File: src/rtl/class_vote_filter_pkg.sv
// Shared constants and types for the classifier vote filter: the disagree code,
// the commit FSM states and the 7-segment glyph table.
package class_vote_filter_pkg;

    localparam logic [3:0] DISAGREE = 4'hF;

    typedef enum logic [1:0] {
        EMPTY  = 2'd0,
        TRACK  = 2'd1,
        LOCKED = 2'd2
    } vote_state_t;

    // Bit order {g,f,e,d,c,b,a}, active-high. Entry F is a bare dash (g only).
    localparam logic [6:0] SEG_LUT [16] = '{
        7'b0111111, 7'b0000110, 7'b1011011, 7'b1001111,
        7'b1100110, 7'b1101101, 7'b1111101, 7'b0000111,
        7'b1111111, 7'b1101111, 7'b1110111, 7'b1111100,
        7'b0111001, 7'b1011110, 7'b1111001, 7'b1000000
    };

endpackage

File: src/rtl/class_seg_decode.sv
// 4-bit class to 7-segment glyph; purely combinational, blanking is done by the caller.
module class_seg_decode
    import class_vote_filter_pkg::*;
(
    input  logic [3:0] i_class,
    output logic [6:0] o_seg
);

    assign o_seg = SEG_LUT[i_class];

endmodule

File: src/rtl/class_vote_filter.sv
// Samples two classifier outputs once per prescaler period and commits a class
// only after STABLE_COUNT consecutive identical samples; disagreement votes as 4'hF.
module class_vote_filter
    import class_vote_filter_pkg::*;
#(
    parameter logic [23:0] MAX_COUNT    = 24'd10_000_000,
    parameter int unsigned STABLE_COUNT = 4
) (
    input  logic       clk,
    input  logic       rst_n,
    input  logic       ena,
    input  logic [3:0] perc_class,
    input  logic [3:0] bnn_class,
    output logic [3:0] out_class,
    output logic       out_valid,
    output logic       locked,
    output logic [6:0] seg
);

    localparam logic [3:0] STABLE = 4'(STABLE_COUNT);

    logic [23:0]  r_presc;
    logic [3:0]   r_run;
    logic [3:0]   r_last_cand;
    logic [3:0]   r_out_class;
    logic         r_out_valid;
    logic         r_committed;
    vote_state_t  r_state;

    logic         w_strobe;
    logic [3:0]   w_cand;
    logic         w_match;
    logic [3:0]   w_run_nxt;
    logic         w_reach;
    logic         w_commit;
    logic [6:0]   w_seg;

    assign w_strobe  = ena && (r_presc == MAX_COUNT - 24'd1);
    assign w_cand    = (perc_class == bnn_class) ? perc_class : DISAGREE;
    assign w_match   = (w_cand == r_last_cand);
    // A mismatch always restarts the run at 1, even when the old run was one short.
    assign w_run_nxt = !w_match ? 4'd1 :
                       (r_run >= STABLE) ? STABLE : r_run + 4'd1;
    assign w_reach   = (w_run_nxt == STABLE);
    // Staying LOCKED on a continued match is not a new commit.
    assign w_commit  = w_strobe && w_reach && !(r_state == LOCKED && w_match);

    always_ff @(posedge clk or negedge rst_n) begin
        if (!rst_n) begin
            r_presc <= '0;
        end else if (ena) begin
            r_presc <= (r_presc == MAX_COUNT - 24'd1) ? '0 : r_presc + 24'd1;
        end
    end

    always_ff @(posedge clk or negedge rst_n) begin
        if (!rst_n) begin
            r_state     <= EMPTY;
            r_run       <= '0;
            r_last_cand <= '0;
            r_out_class <= '0;
            r_out_valid <= 1'b0;
            r_committed <= 1'b0;
        end else begin
            r_out_valid <= 1'b0;
            if (w_strobe) begin
                r_run       <= w_run_nxt;
                r_last_cand <= w_cand;
                r_state     <= w_reach ? LOCKED : TRACK;
            end
            if (w_commit) begin
                r_out_class <= w_cand;
                r_out_valid <= !r_committed || (w_cand != r_out_class);
                r_committed <= 1'b1;
            end
        end
    end

    class_seg_decode u_seg (
        .i_class (r_out_class),
        .o_seg   (w_seg)
    );

    assign out_class = r_out_class;
    assign out_valid = r_out_valid;
    assign locked    = (r_state == LOCKED);
    assign seg       = r_committed ? w_seg : 7'b0;

endmodule

File: config.mk
export PLATFORM = ihp-sg13g2
export DESIGN_NAME = class_vote_filter
export DESIGN_NICKNAME = d
export VERILOG_FILES = /design/src/rtl/class_vote_filter_pkg.sv /design/src/rtl/class_seg_decode.sv /design/src/rtl/class_vote_filter.sv
export SDC_FILE = /design/constraint.sdc
export NUM_CORES = 1
export LEC_CHECK = 0
export BUFFER_PORTS_ARGS = -buffer_cell sg13g2_buf_2
export CORE_AREA = 18 18 108 111
export CTS_BUF_LIST = sg13g2_buf_16
export DETAILED_ROUTE_END_ITERATION = 10
export DIE_AREA = 0 0 126 129
export PLACE_DENSITY = 0.8
export RECOVER_POWER = 50
export SLEW_MARGIN = 20
export SYNTH_ARGS = -nofsm -noshare
export SYNTH_HDL_FRONTEND = slang
export SYNTH_HIERARCHICAL = 1
export SYNTH_SLANG_ARGS = --single-unit
File: constraint.sdc
create_clock -name clk -period 2.8 [get_ports clk]
set_input_delay 0 -clock clk [delete_from_list [all_inputs] [get_ports clk]]
set_output_delay 0 -clock clk [all_outputs]
set_load 0.02 [all_outputs]
# --- Word-level counts from Yosys, hierarchy flattened ---
# Memory sizes are Yosys's and may differ from the RTL's.
# Index checks and enable logic that the tools add are counted.
word_totals:
  reg_bits: 40
  latch_bits: 0
  ramBits: 0
  rom_bits: 112
  output_inout_bits: 13
  word_cells: 35
  n_memories: 1
classes:
  addsub: 2
  n_mul: 0
  div: 0
  n_lt_le_gt_ge: 2
  eq_ne: 6
  shift: 0
  n_mux: 9
  bitwise: 1
  reduce_logical: 7
memory_table:
  columns: ["name", "words", "width", "read_ports", "rd_ports_with_merged_regs", "write_ports", "line", "rtl"]
  rows:
  - ["(name not given)", 16, 7, 1, 0, 0, "class_seg_decode.sv:9", "assign o_seg = SEG_LUT[i_class];"]
op_table:
  columns: ["op", "n"]
  rows:
  - ["adder 24 x 1 -> 24 bit (second input constant)", 1]
  - ["== test 24 bit (second input constant)", 1]
  - ["two-way mux 24 bit", 1]
  - ["two-way mux 7 bit", 3]
  - ["two-way mux 4 bit", 3]
  - ["== test 4 bit", 2]
  - [">= comparator 5 bit (second input constant)", 1]
  - ["NOT 4 -> 5 bit", 1]
  - ["adder 4 x 1 -> 4 bit (second input constant)", 1]
  - ["== test 4 x 3 -> 1 bit (second input constant)", 1]
  - [">= comparator 4 x 3 -> 1 bit (second input constant)", 1]
  - ["logical AND 1 bit", 4]
  - ["inequality test 4 bit", 1]
  - ["== test 2 bit (second input constant)", 1]
  - ["zero test 1 bit", 2]
  - ["two-way mux 2 bit", 1]
  - ["logical OR 1 bit", 1]
  - ["two-way mux 1 bit", 1]

# --- Logic depth before layout (Yosys ltp) ---
# Gate-level depths: netlist of run 1.
logic_depth:
  ltp_word: 8
  mapped_depth: 7

# --- Hierarchy ---
# Netlist of run 1, hierarchy kept.
by_module_without_submodules:
  columns: ["mod", "n_inst", "cells_each", "area_per_inst_um2", "seq_area_each_um2"]
  rows:
  - ["class_vote_filter", 1, 198, 3585.2, 1861.6]
  - ["class_seg_decode", 1, 35, 339.2, 0.0]

# --- Worst setup path before layout of run 1 ---
# No wires, ideal clock.
synth_timing:
  path_kind: "reg-to-reg"
  startpoint: "reg r_presc[1]"
  endpoint: "reg r_presc[23]"
  setup_time_ns: 0.122
  arrival_ns: 1.168
  required_ns: 2.678
  slack_ns: 1.510
  path_stages_with_launch: 7
  n_path_buf: 0
  synth_period_minus_slack_ns: 1.290
  path_cell_list: "dfrbpq_1 nand4_1 nor4_2 and4_1 nand4_1 xor2_1 nor2_1"
synth_via:
  elab_chain_cells: 2
synth_lines:
  columns: ["element", "line", "rtl"]
  rows:
  - ["start, declared", "class_vote_filter.sv:22", "logic [23:0] r_presc;"]
  - ["start signal, assigned", "class_vote_filter.sv:52", "r_presc <= (r_presc == MAX_COUNT - 24'd1) ? '0 : r_presc + 24'd1;"]
  - ["adder 24 x 1 -> 24 bit / == test 24 bit (equally long branches)", "class_vote_filter.sv:52", null]
  - ["two-way mux 24 bit (*)", "class_vote_filter.sv:52", null]
# Every way passes the cells marked *; elsewhere a longest branch is shown, timed or not.
# A chain may end at the register's enable or synchronous reset.

# --- Worst setup path after layout of run 1 ---
layout_timing:
  startpoint: "reg r_presc[11]"
  endpoint: "reg r_last_cand[3]"
layout_via:
  elab_chain_cells: 2
layout_lines:
  columns: ["element", "line", "rtl"]
  rows:
  - ["== test 24 bit", "class_vote_filter.sv:38", "assign w_strobe = ena && (r_presc == MAX_COUNT - 24'd1);"]
  - ["logical AND 1 bit", "class_vote_filter.sv:38", null]
  - ["end signal, assigned", "class_vote_filter.sv:68", "r_last_cand <= w_cand;"]
  - ["end, declared", "class_vote_filter.sv:24", "logic [3:0] r_last_cand;"]
# No other way between the ends.

==> results of run 1 <==
per-stage QoR:
| step | instances | hold WS (ps) |
|---|---|---|
| 3_3_place_gp | 264 | 182 |
| 3_5_place_dp | 264 | 180 |
| 4_1_cts | 275 | 14.2 |
| 5_1_grt | 275 | 26.4 |
| 6_report | 275 | 19.6 |
| 2_1_floorplan | 233 | 73.2 |
cell families after synthesis:
kind of cell	share of synthesized area (%)
xor+xnor	11.8
buf+inv	2.87
simple gates	27.0
mux	3.74
compound gates	7.07
flops	47.4
final timing paths:
path	start	to	slack (ps)	cells after the start
min	ena	r_presc[0]	20	2
min in group asynchronous	rst_n	r_presc[2]	120	1
max	r_presc[11]	r_last_cand[3]	1000	6
min reg2reg	r_presc[22]	r_presc[22]	300	1
max reg2reg	r_presc[11]	r_last_cand[3]	1000	6
max in group asynchronous	rst_n	r_presc[14]	2160	3
final cells by class:
cell class | instances | area [sq um] | share of cell area [%]
Clock buffer | 9 | 408 | 8.91
Clock inverter | 2 | 10.9 | 0.238
Sequential cell | 38 | 1860 | 40.6
Timing Repair Buffer | 35 | 290 | 6.34
Inverter | 11 | 59.9 | 1.31
Multi-Input combinational cell | 180 | 1950 | 42.6
layer usage:
layer   share of wire [%]  GRT usage, %
Metal2                 59          16.6
Metal3                 39          7.90
Metal4                2.5             0
Metal5                  0             0
report_power, final:
part,internal [uW],switching [uW],total [uW]
combinational,31.2,31.1,62.4
clock,468,171,639
sequential,796,32.8,829
synth_stat cells:
cell / number
a21o_1: 1
a21oi_1: 7
a21oi_2: 1
a221oi_1: 3
a22oi_1: 4
and2_1: 11
and3_1: 3
and4_1: 3
buf_1: 2
buf_4: 1
buf_8: 1
dfrbpq_1: 38
inv_1: 11
mux2_1: 7
mux2_2: 1
nand2_1: 16
nand2b_1: 7
nand2b_2: 1
nand3_1: 11
nand3b_1: 1
nand4_1: 17
nor2_1: 23
nor2_2: 2
nor2b_1: 4
nor3_1: 2
nor3_2: 1
nor4_1: 4
nor4_2: 1
o21ai_1: 11
or2_1: 3
or2_2: 2
or4_1: 1
xnor2_1: 20
xor2_1: 12
state kept, by name, summed over array words and instances, names as in the netlist:
| register | flops |
|---|---|
| r_state | 1 |
| out_valid | 1 |
| r_last_cand | 4 |
| r_run | 3 |
| r_presc | 24 |
| r_committed | 1 |
| out_class | 4 |
placed cells by master, fill, tap and decap left out, drive strengths merged, types with 11 or more instances in the layout:
cell,n
and2,11
buf,44
dfrbpq,38
inv,13
nand2,16
nand3,11
nand4,17
nor2,25
o21ai,11
xnor2,20
xor2,12
==> metrics, run 1 <==
outcome=finished clean; Die X=126 um; Yosys top cell by area=dfrbpq_1; Critical Path RT=2840 ps; RePlAce Congestion=0.445; initial antenna violation count=0; Final Hold Viols=0; CTS resizes=0; Clk pin slew, worst setup/hold paths=20 ps; synthesized area=0.00392 sq mm; hpwl dp=4830 um; routed length on Metal4=157 um; Detailed Route Iter0 Violations=86; critical path's largest stage delay=450 ps; crit path kind=flop to flop; Metal3 WL=2450 um; Seq/Total Area, Yosys=47.4%; wl on Metal2=3740 um; Nets=286; Filler cells=427; CTS tree=done; Die H=129 um; dominant cells by area after synthesis=dfrbpq_1 (47%), xnor2_1 (7.4%), nand4_1 (4.7%); IO Port Bufs=23; max-fanout violation count=0; syn_area_per_cell=16.8 sq um; post-placement setup slack=1050 ps; Area growth, synth to finish=16.7%; Critical Path Slowest Stage Cell=nor4_1; cell mode on critical path=nor4_1; clock sink count=38; Ports=24; clk buf depth=2; Largest delay share family, worst path=simple AND/OR/NAND/NOR gates; Synth Register Bits=38; Final WS setup=1000 ps; distinct cell type count after synthesis=34; CTS buffer count=9; Initial DRT Pass Iterations=4; # setup viols final=0; Cell Area, Placed=0.00417 sq mm; Root Driver=buf_16; worst hold path class=input pin to flop; Mapped Cells=233; routed vias=1715; Mapped Nets=244; antenna cell count=0; die area=0.0163 sq mm; GRT overflow=0; Fmax=0.557 GHz; max_slew headroom=78.0%; first-pass GRT wire length=10400 um; fin util=56.3%; P_leak=0.251 uW; crit path capture type=flop; cts hold-fix bufs=0; antenna-violating nets left=0; min cycle time layout=1800 ps; gr usage total=5.80%; vias in the first global route=1710; Final Cell Area=0.00458 sq mm; skew final=1.91 ps; total power=1530 uW; Setup TNS=0 ps; largest net degree at the start of global routing=9; Initial Util=48.2%; H-tree levels=3; Crit path buffers/inverters=2; Tcrit/Tclk final=64.2%; CORE AREA=0.00814 sq mm; maximum VDD drop=3.04 mV; Critical Path Start Type=flop; setup repair after global routing missed its margin=no; crit path max fanout=8; share of cells above drive strength 1=13.8%; Synth top area share=47.4%; Syn. warnings=4; DR DRC count=0; post-DR vias/cell=6.24; max-cap check violation count=0; tap cells=0; max-slew violations=0; Post-CTS Setup Bufs=0; Detailed Route WL=6340 um; worst skew pair latency=160 ps; pwr dens=334 mW/mm^2; row cnt=24; DR WL/cell=23.1 um; worst-path cell chain=nor4_1 -> nand4_1 -> nor4_1 -> buf_2 -> buf_1 -> mux2_2; slew at the pin closest to its max-slew limit=552 ps; crit path DAT=1830 ps
(Power assumes the default switching activity.)
==> run 2, diff against run 1 <==
--- a/config.mk
+++ b/config.mk
@@ -5,11 +5,12 @@
 export SDC_FILE = /design/constraint.sdc
 export NUM_CORES = 1
 export LEC_CHECK = 0
+export ABC_AREA = 1
 export BUFFER_PORTS_ARGS = -buffer_cell sg13g2_buf_2
-export CORE_AREA = 18 18 108 111
+export CORE_AREA = 18 18 109 112
 export CTS_BUF_LIST = sg13g2_buf_16
 export DETAILED_ROUTE_END_ITERATION = 10
-export DIE_AREA = 0 0 126 129
+export DIE_AREA = 0 0 127 130
 export PLACE_DENSITY = 0.8
 export RECOVER_POWER = 50
 export SLEW_MARGIN = 20
==> constraint.sdc (replaced) <==
create_clock -name clk -period 1.8 [get_ports clk]
set_input_delay 0 -clock clk [delete_from_list [all_inputs] [get_ports clk]]
set_output_delay 0 -clock clk [all_outputs]
set_load 0.02 [all_outputs]
==> metrics, run 2 <==
max_slew headroom=91.2% (+13 points); most common cell in the netlist=nand2_1; antenna-violating nets left=0 (unchanged); FF/Latch Area=0.00186 sq mm (unchanged); cts hold-fix bufs=0 (unchanged); worst skew pair latency=160 ps (about the same); CTS buffer count=9 (unchanged); worst-path cell chain=nand2_1 -> nor4_1 -> and2_1 -> nand2_2 -> buf_1 -> nor2_1 -> nand3_1 -> nor3_1; most frequent cells in the layout=nand2_1 (56), inv_1 (39), dfrbpq_1 (38); # setup viols final=0 (unchanged); most frequent cells after synthesis=nand2_1 (56), dfrbpq_1 (38), inv_1 (37); P_leak=0.246 uW (-2.2%); max-slew violations=0 (unchanged); Setup TNS=0 ps (unchanged); CTS resizes=0 (unchanged); antenna cell count=0 (unchanged); Synth Flop Type=dfrbpq_1; Critical Path RT=1810 ps (-1030 ps); largest net degree at the start of global routing=9 (unchanged); setup repair after global routing missed its margin=no; Syn. warnings=4 (unchanged); Psw=371 uW (+58%); row cnt=24 (unchanged); Synth top area share=46.0% (-1.4 points); hpwl dp=5090 um (+5.4%); maximum VDD drop=5.67 mV (+87%); Nets=334 (+17%); crit path max fanout=6 (-2); Die X=127 um (+0.79%); vias in the first global route=1983 (+16%); crit path kind=flop to flop; Post-Layout Cell Count=323 (+17%); gr usage total=6.08% (+0.27 points); Critical Path Slowest Stage Cell=dfrbpq_1; die area=0.0165 sq mm (+1.6%); Detailed Route Iter0 Violations=158 (+84%); DR WL/cell=20.9 um (-9.2%); Seq/Total Area, Yosys=46.0% (-1.4 points); Critical Path Start Type=flop; crit path capture type=flop; Final Hold Viols=0 (unchanged); Filler cells=459 (+7.5%); power share of the clock group=41.8% (about the same); critical path's largest stage delay=210 ps (-240 ps); GRT overflow=0 (unchanged); max FFs per register=24 (unchanged); Ports=24 (unchanged); Synth Register Bits=38 (unchanged); RePlAce Congestion=0.465 (+4.4%); Fmax=0.659 GHz (+18%); slew at the pin closest to its max-slew limit=220 ps (-332 ps); share of cells above drive strength 1=15.2% (+1.4 points); clock sink count=38 (unchanged); Area growth, synth to finish=16.2%; dominant cells by area after synthesis=dfrbpq_1 (46%), nand2_1 (10%), xnor2_1 (6.5%); wl on Metal2=3720 um (-0.46%); Mapped Cells=279 (+20%); Initial Util=49.2% (+0.97 points); worst hold path class=input pin to flop; skew final=1.80 ps (-0.111 ps); R2R Path Start=r_presc[9]; tap cells=0 (unchanged); syn_area_per_cell=14.5 sq um (-14%); H-tree levels=3 (unchanged); Yosys top cell by area=dfrbpq_1; min cycle time layout=1520 ps (-278 ps); Initial DRT Pass Iterations=4 (unchanged); crit path DAT=1530 ps (-300 ps); max-fanout violation count=0 (unchanged); DR DRC count=0 (unchanged); distinct cell type count after synthesis=27 (-21%); Metal3 WL=2720 um (+11%); Tcrit/Tclk final=84.4% (+20 points); top routing layer in use=Metal4; Mapped Nets=290 (+19%); first-pass GRT wire length=11400 um (+9.7%); initial antenna violation count=0 (unchanged); hold path startpoint=ena; most common cell after layout, fill and taps aside=nand2_1; post-DR vias/cell=5.98 (-4.2%); synthesized area=0.00405 sq mm (+3.1%); Clk pin slew, worst setup/hold paths=20 ps (about the same); dpl cells=312 (+18%); routed vias=1930 (+13%); Gate power share=5.3% (+1.2 points); Top reg by flops=r_presc; clk buf depth=2 (unchanged); Post-CTS Setup Bufs=0 (unchanged); CORE AREA=0.00823 sq mm (+1.1%); IO Port Bufs=23 (unchanged); max-cap check violation count=0 (unchanged); routed length on Metal4=325 um (+110%); crit path from=r_presc[9]; CTS tree=done; pwr dens=508 mW/mm^2 (+52%); Int Pwr=2010 uW (+56%); Sw Ratio=15.6% (+0.20 points); Die H=130 um (+0.78%); area of the multi-input gates=0.00189 sq mm (-2.9%); Root Driver=buf_16; outcome=finished clean; sequential share of power=53.0% (-1.2 points); Detailed Route WL=6760 um (+6.6%)
==> run 2: changes by cell type after synthesis, sizes merged, moves of 3 or more <==
cell    change
mux2        -7
nand3       +6
nor3       +16
a221oi      -3
nand4       -6
and2       -10
nand2      +46
a21oi       +6
and3        -3
xor2        -8
nand2b      -4
or2         -5
inv        +29
==> run 2: worst max-delay path, delay by kind of cell, from the launching register on <==
kind | cells | cell delay (ps)
and+or+nand+nor | 7 | 1030
buffers and inverters | 1 | 140
DFF | 1 | 210
==> run 2: logic make-up after synthesis <==
kind of cell | synth area share (%)
multiplexers | 0.448
AO/OA/AOI/OAI | 5.96
buffers and inverters | 7.18
flip-flops | 46.0
XOR/XNOR | 7.89
AND/OR/NAND/NOR | 32.5
==> run 2: routing by layer <==
| metal | GRT usage (%) | vias to the layer above |
|---|---|---|
| Metal5 | 0 | - |
| Metal4 | 0 | 0 |
| Metal3 | 8.58 | 62 |
| Metal2 | 16.6 | 837 |
| Metal1 | - | 1031 |
==> run 2: path summary, 6_finish.rpt <==
kind                                endpoint  slack [ps]  depth (start not counted)
worst min-delay path              r_presc[0]          40                          2
min in group asynchronous        r_presc[14]         130                          1
worst max register to register     out_valid         280                          8
worst max-delay path               out_valid         280                          8
max in group asynchronous       out_class[1]        1220                          3
worst min register to register    r_presc[4]         290                          1
==> run 2: final cells by class <==
class	instances	area share [%]
clock buffers	9	8.68
clock inverters	2	0.232
inverters	40	5.06
multi-input cells	199	40.3
flip-flops and latches	38	39.6
repair buffers	35	6.14
==> run 2: through the flow <==
step	worst slack (ps)	util (%)	hold slack (ps)	total power (uW)	cell area [sq um]
finish	281	57.1	38.3	2390	4700
floorplan	660	-	73.2	1350	4050
CTS	280	57.2	21.2	2400	4710
global route	133	57.1	27.5	2450	4700
detailed placement	366	52.1	203	1400	4290
global placement	340	52.1	204	1390	4290
==> run 2: power groups by stage <==
stage / Clock (uW) / Sequential [uW] / Combinational (uW)
finish: 997 / 1260 / 125
global route: 1040 / 1270 / 140
floorplan: 0 / 1260 / 87.4
detailed placement: 0 / 1270 / 125
global placement: 0 / 1270 / 123
CTS: 1010 / 1260 / 128
==> run 3, diff against run 2 <==
--- a/config.mk
+++ b/config.mk
@@ -5,12 +5,12 @@
 export SDC_FILE = /design/constraint.sdc
 export NUM_CORES = 1
 export LEC_CHECK = 0
-export ABC_AREA = 1
+export ABC_AREA = 0
 export BUFFER_PORTS_ARGS = -buffer_cell sg13g2_buf_2
-export CORE_AREA = 18 18 109 112
+export CORE_AREA = 18 18 108 111
 export CTS_BUF_LIST = sg13g2_buf_16
 export DETAILED_ROUTE_END_ITERATION = 10
-export DIE_AREA = 0 0 127 130
+export DIE_AREA = 0 0 126 129
 export PLACE_DENSITY = 0.8
 export RECOVER_POWER = 50
 export SLEW_MARGIN = 20
==> constraint.sdc (replaced) <==
create_clock -name clk -period 1.5 [get_ports clk]
set_input_delay 0 -clock clk [delete_from_list [all_inputs] [get_ports clk]]
set_output_delay 0 -clock clk [all_outputs]
set_load 0.02 [all_outputs]
==> metrics, run 3 (same netlist as run 1, synthesis figures left out) <==
outcome=finished clean; Final Hold Viols=0 (unchanged); hpwl dp=4590 um (-9.8%); row cnt=24 (unchanged); Hold EP=r_presc[0]; RePlAce Congestion=0.450 (-3.3%); Final WS setup=160 ps (-121 ps); vias in the first global route=1783 (-10%); max-slew violations=0 (unchanged); Detailed Route Iter0 Violations=98 (-38%); maximum VDD drop=4.98 mV (-12%); Critical Path Start Type=flop; Tcrit/Tclk final=89.3% (+5.0 points); crit path kind=flop to flop; post-DR vias/cell=6.21 (+3.9%); worst r2r dst=r_presc[23]; routed vias=1775 (-8.0%); DR WL/cell=21.7 um (+3.5%); GRT overflow=0 (unchanged); largest net degree at the start of global routing=9 (unchanged); H-tree levels=3 (unchanged); clk buf depth=2 (unchanged); Nets=297 (-11%); skew final=1.95 ps (+0.156 ps); CORE AREA=0.00814 sq mm (-1.1%); Hold Path Depth=2 (unchanged); max FFs per register=24 (unchanged); Initial Util=48.2% (-0.97 points); crit path max fanout=5 (-1); pwr dens=612 mW/mm^2 (+21%); Gate power share=4.3% (-1.0 points); min cycle time layout=1340 ps (-179 ps); Die X=126 um (-0.79%); clock sink count=38 (unchanged); IO Port Bufs=23 (unchanged); R2R Path Start=r_presc[0]; slew at the pin closest to its max-slew limit=217 ps (-3.27 ps); Crit path buffers/inverters=1 (unchanged); crit path capture type=flop; CTS tree=done; max-cap check violation count=0 (unchanged); Largest delay share family, worst path=simple AND/OR/NAND/NOR gates; Sw Ratio=15.5% (-0.096 points); # setup viols final=0 (unchanged); fin util=57.4% (+0.32 points); antenna-violating nets left=0 (unchanged); worst-path cell chain=nand4_1 -> buf_2 -> nor4_2 -> and4_1 -> nand4_1 -> xor2_1 -> nor2_1; die area=0.0163 sq mm (-1.6%); initial antenna violation count=0 (unchanged); Setup TNS=0 ps (unchanged); post-placement setup slack=153 ps (-212 ps); flop-to-flop setup slack=160 ps (-120 ps); gr usage total=5.85% (-0.23 points); sequential share of power=54.1% (+1.1 points); Area growth, synth to finish=19.2%; Clk pin slew, worst setup/hold paths=20 ps (about the same); max-fanout violation count=0 (unchanged); cts hold-fix bufs=0 (unchanged); Critical Path Slowest Stage Cell=and4_1; hold path startpoint=ena; Root Driver=buf_16; Fmax=0.746 GHz (+13%); max_slew headroom=91.4% (+0.13 points); tap cells=0 (unchanged); Psw=442 uW (+19%); Top reg by flops=r_presc; most common cell after layout, fill and taps aside=dfrbpq_1; setup repair after global routing missed its margin=no; antenna cell count=0 (unchanged); DR DRC count=0 (unchanged); share of cells above drive strength 1=14.7% (-0.48 points); Detailed Route WL=6200 um (-8.3%); critical path's largest stage delay=260 ps (+50 ps); Reg2Reg Depth=7 (-1); Critical Path RT=1540 ps (-270 ps); Ports=24 (unchanged); power share of the clock group=41.6% (-0.2 points); worst skew pair latency=160 ps (about the same); Initial DRT Pass Iterations=4 (unchanged); cell mode on critical path=nand4_1; first-pass GRT wire length=10500 um (-7.7%); P_leak=0.249 uW (+1.3%); most frequent cells in the layout=dfrbpq_1 (38), nor2_1 (23), buf_2 (23), buf_1 (23), xnor2_1 (20); CTS buffer count=9 (unchanged); worst hold path class=input pin to flop; Int Pwr=2420 uW (+20%); crit path DAT=1380 ps (-150 ps); Die H=129 um (-0.77%)
run 3: worst max path at each step:
| stage | end | cells after the start | startpoint | slack, ps |
|---|---|---|---|---|
| floorplan | r_presc[23] | 6 | r_presc[1] | 210 |
| global placement | r_presc[23] | 6 | r_presc[0] | 170 |
| detailed placement | out_class[3] | 7 | r_presc[1] | 150 |
| CTS | r_run[2] | 7 | r_presc[1] | 50 |
| global route | out_class[3] | 7 | r_presc[3] | 40 |
| finish | r_presc[23] | 7 | r_presc[0] | 160 |
run 3: per-stage QoR:
stage	instances	total power [uW]	hold slack (ps)	area, sq um
final	286	2860	31.8	4680
after global placement	274	1660	184	4240
after floorplan	233	1620	73.2	3920
after global routing	286	2950	32.1	4680
after detailed placement	274	1680	184	4240
after CTS	285	2880	14.6	4660
run 3: cell type report:
cell class / instances / area, sq um
timing repair buffer: 46 / 376
clock buffer: 9 / 408
sequential: 38 / 1860
fill: 420 / 3470
inverter: 11 / 59.9
multi-input combinational: 180 / 1960
clock inverter: 2 / 10.9
run 3: timing repair:
| action | 4_1_cts | 5_1_grt |
|---|---|---|
| setup endpoints to repair | 0 | 10 |
| setup buffers | 0 | 1 |
| resized for setup | 0 | 3 |
run 3: per-layer routing:
metal	vias to the layer above	track usage, %	routed length (um)
Metal1	956	-	-
Metal2	789	16.5	3550
Metal3	30	8.10	2520
Metal4	0	0	129
Metal5	-	0	0
run 3: power by group through the flow:
| stage | sequential, uW | clock (uW) | combinational, uW |
|---|---|---|---|
| 2_1_floorplan | 1540 | 0 | 74.2 |
| 3_3_place_gp | 1550 | 0 | 115 |
| 3_5_place_dp | 1560 | 0 | 120 |
| 4_1_cts | 1550 | 1210 | 122 |
| 5_1_grt | 1560 | 1250 | 141 |
| 6_report | 1550 | 1190 | 123 |
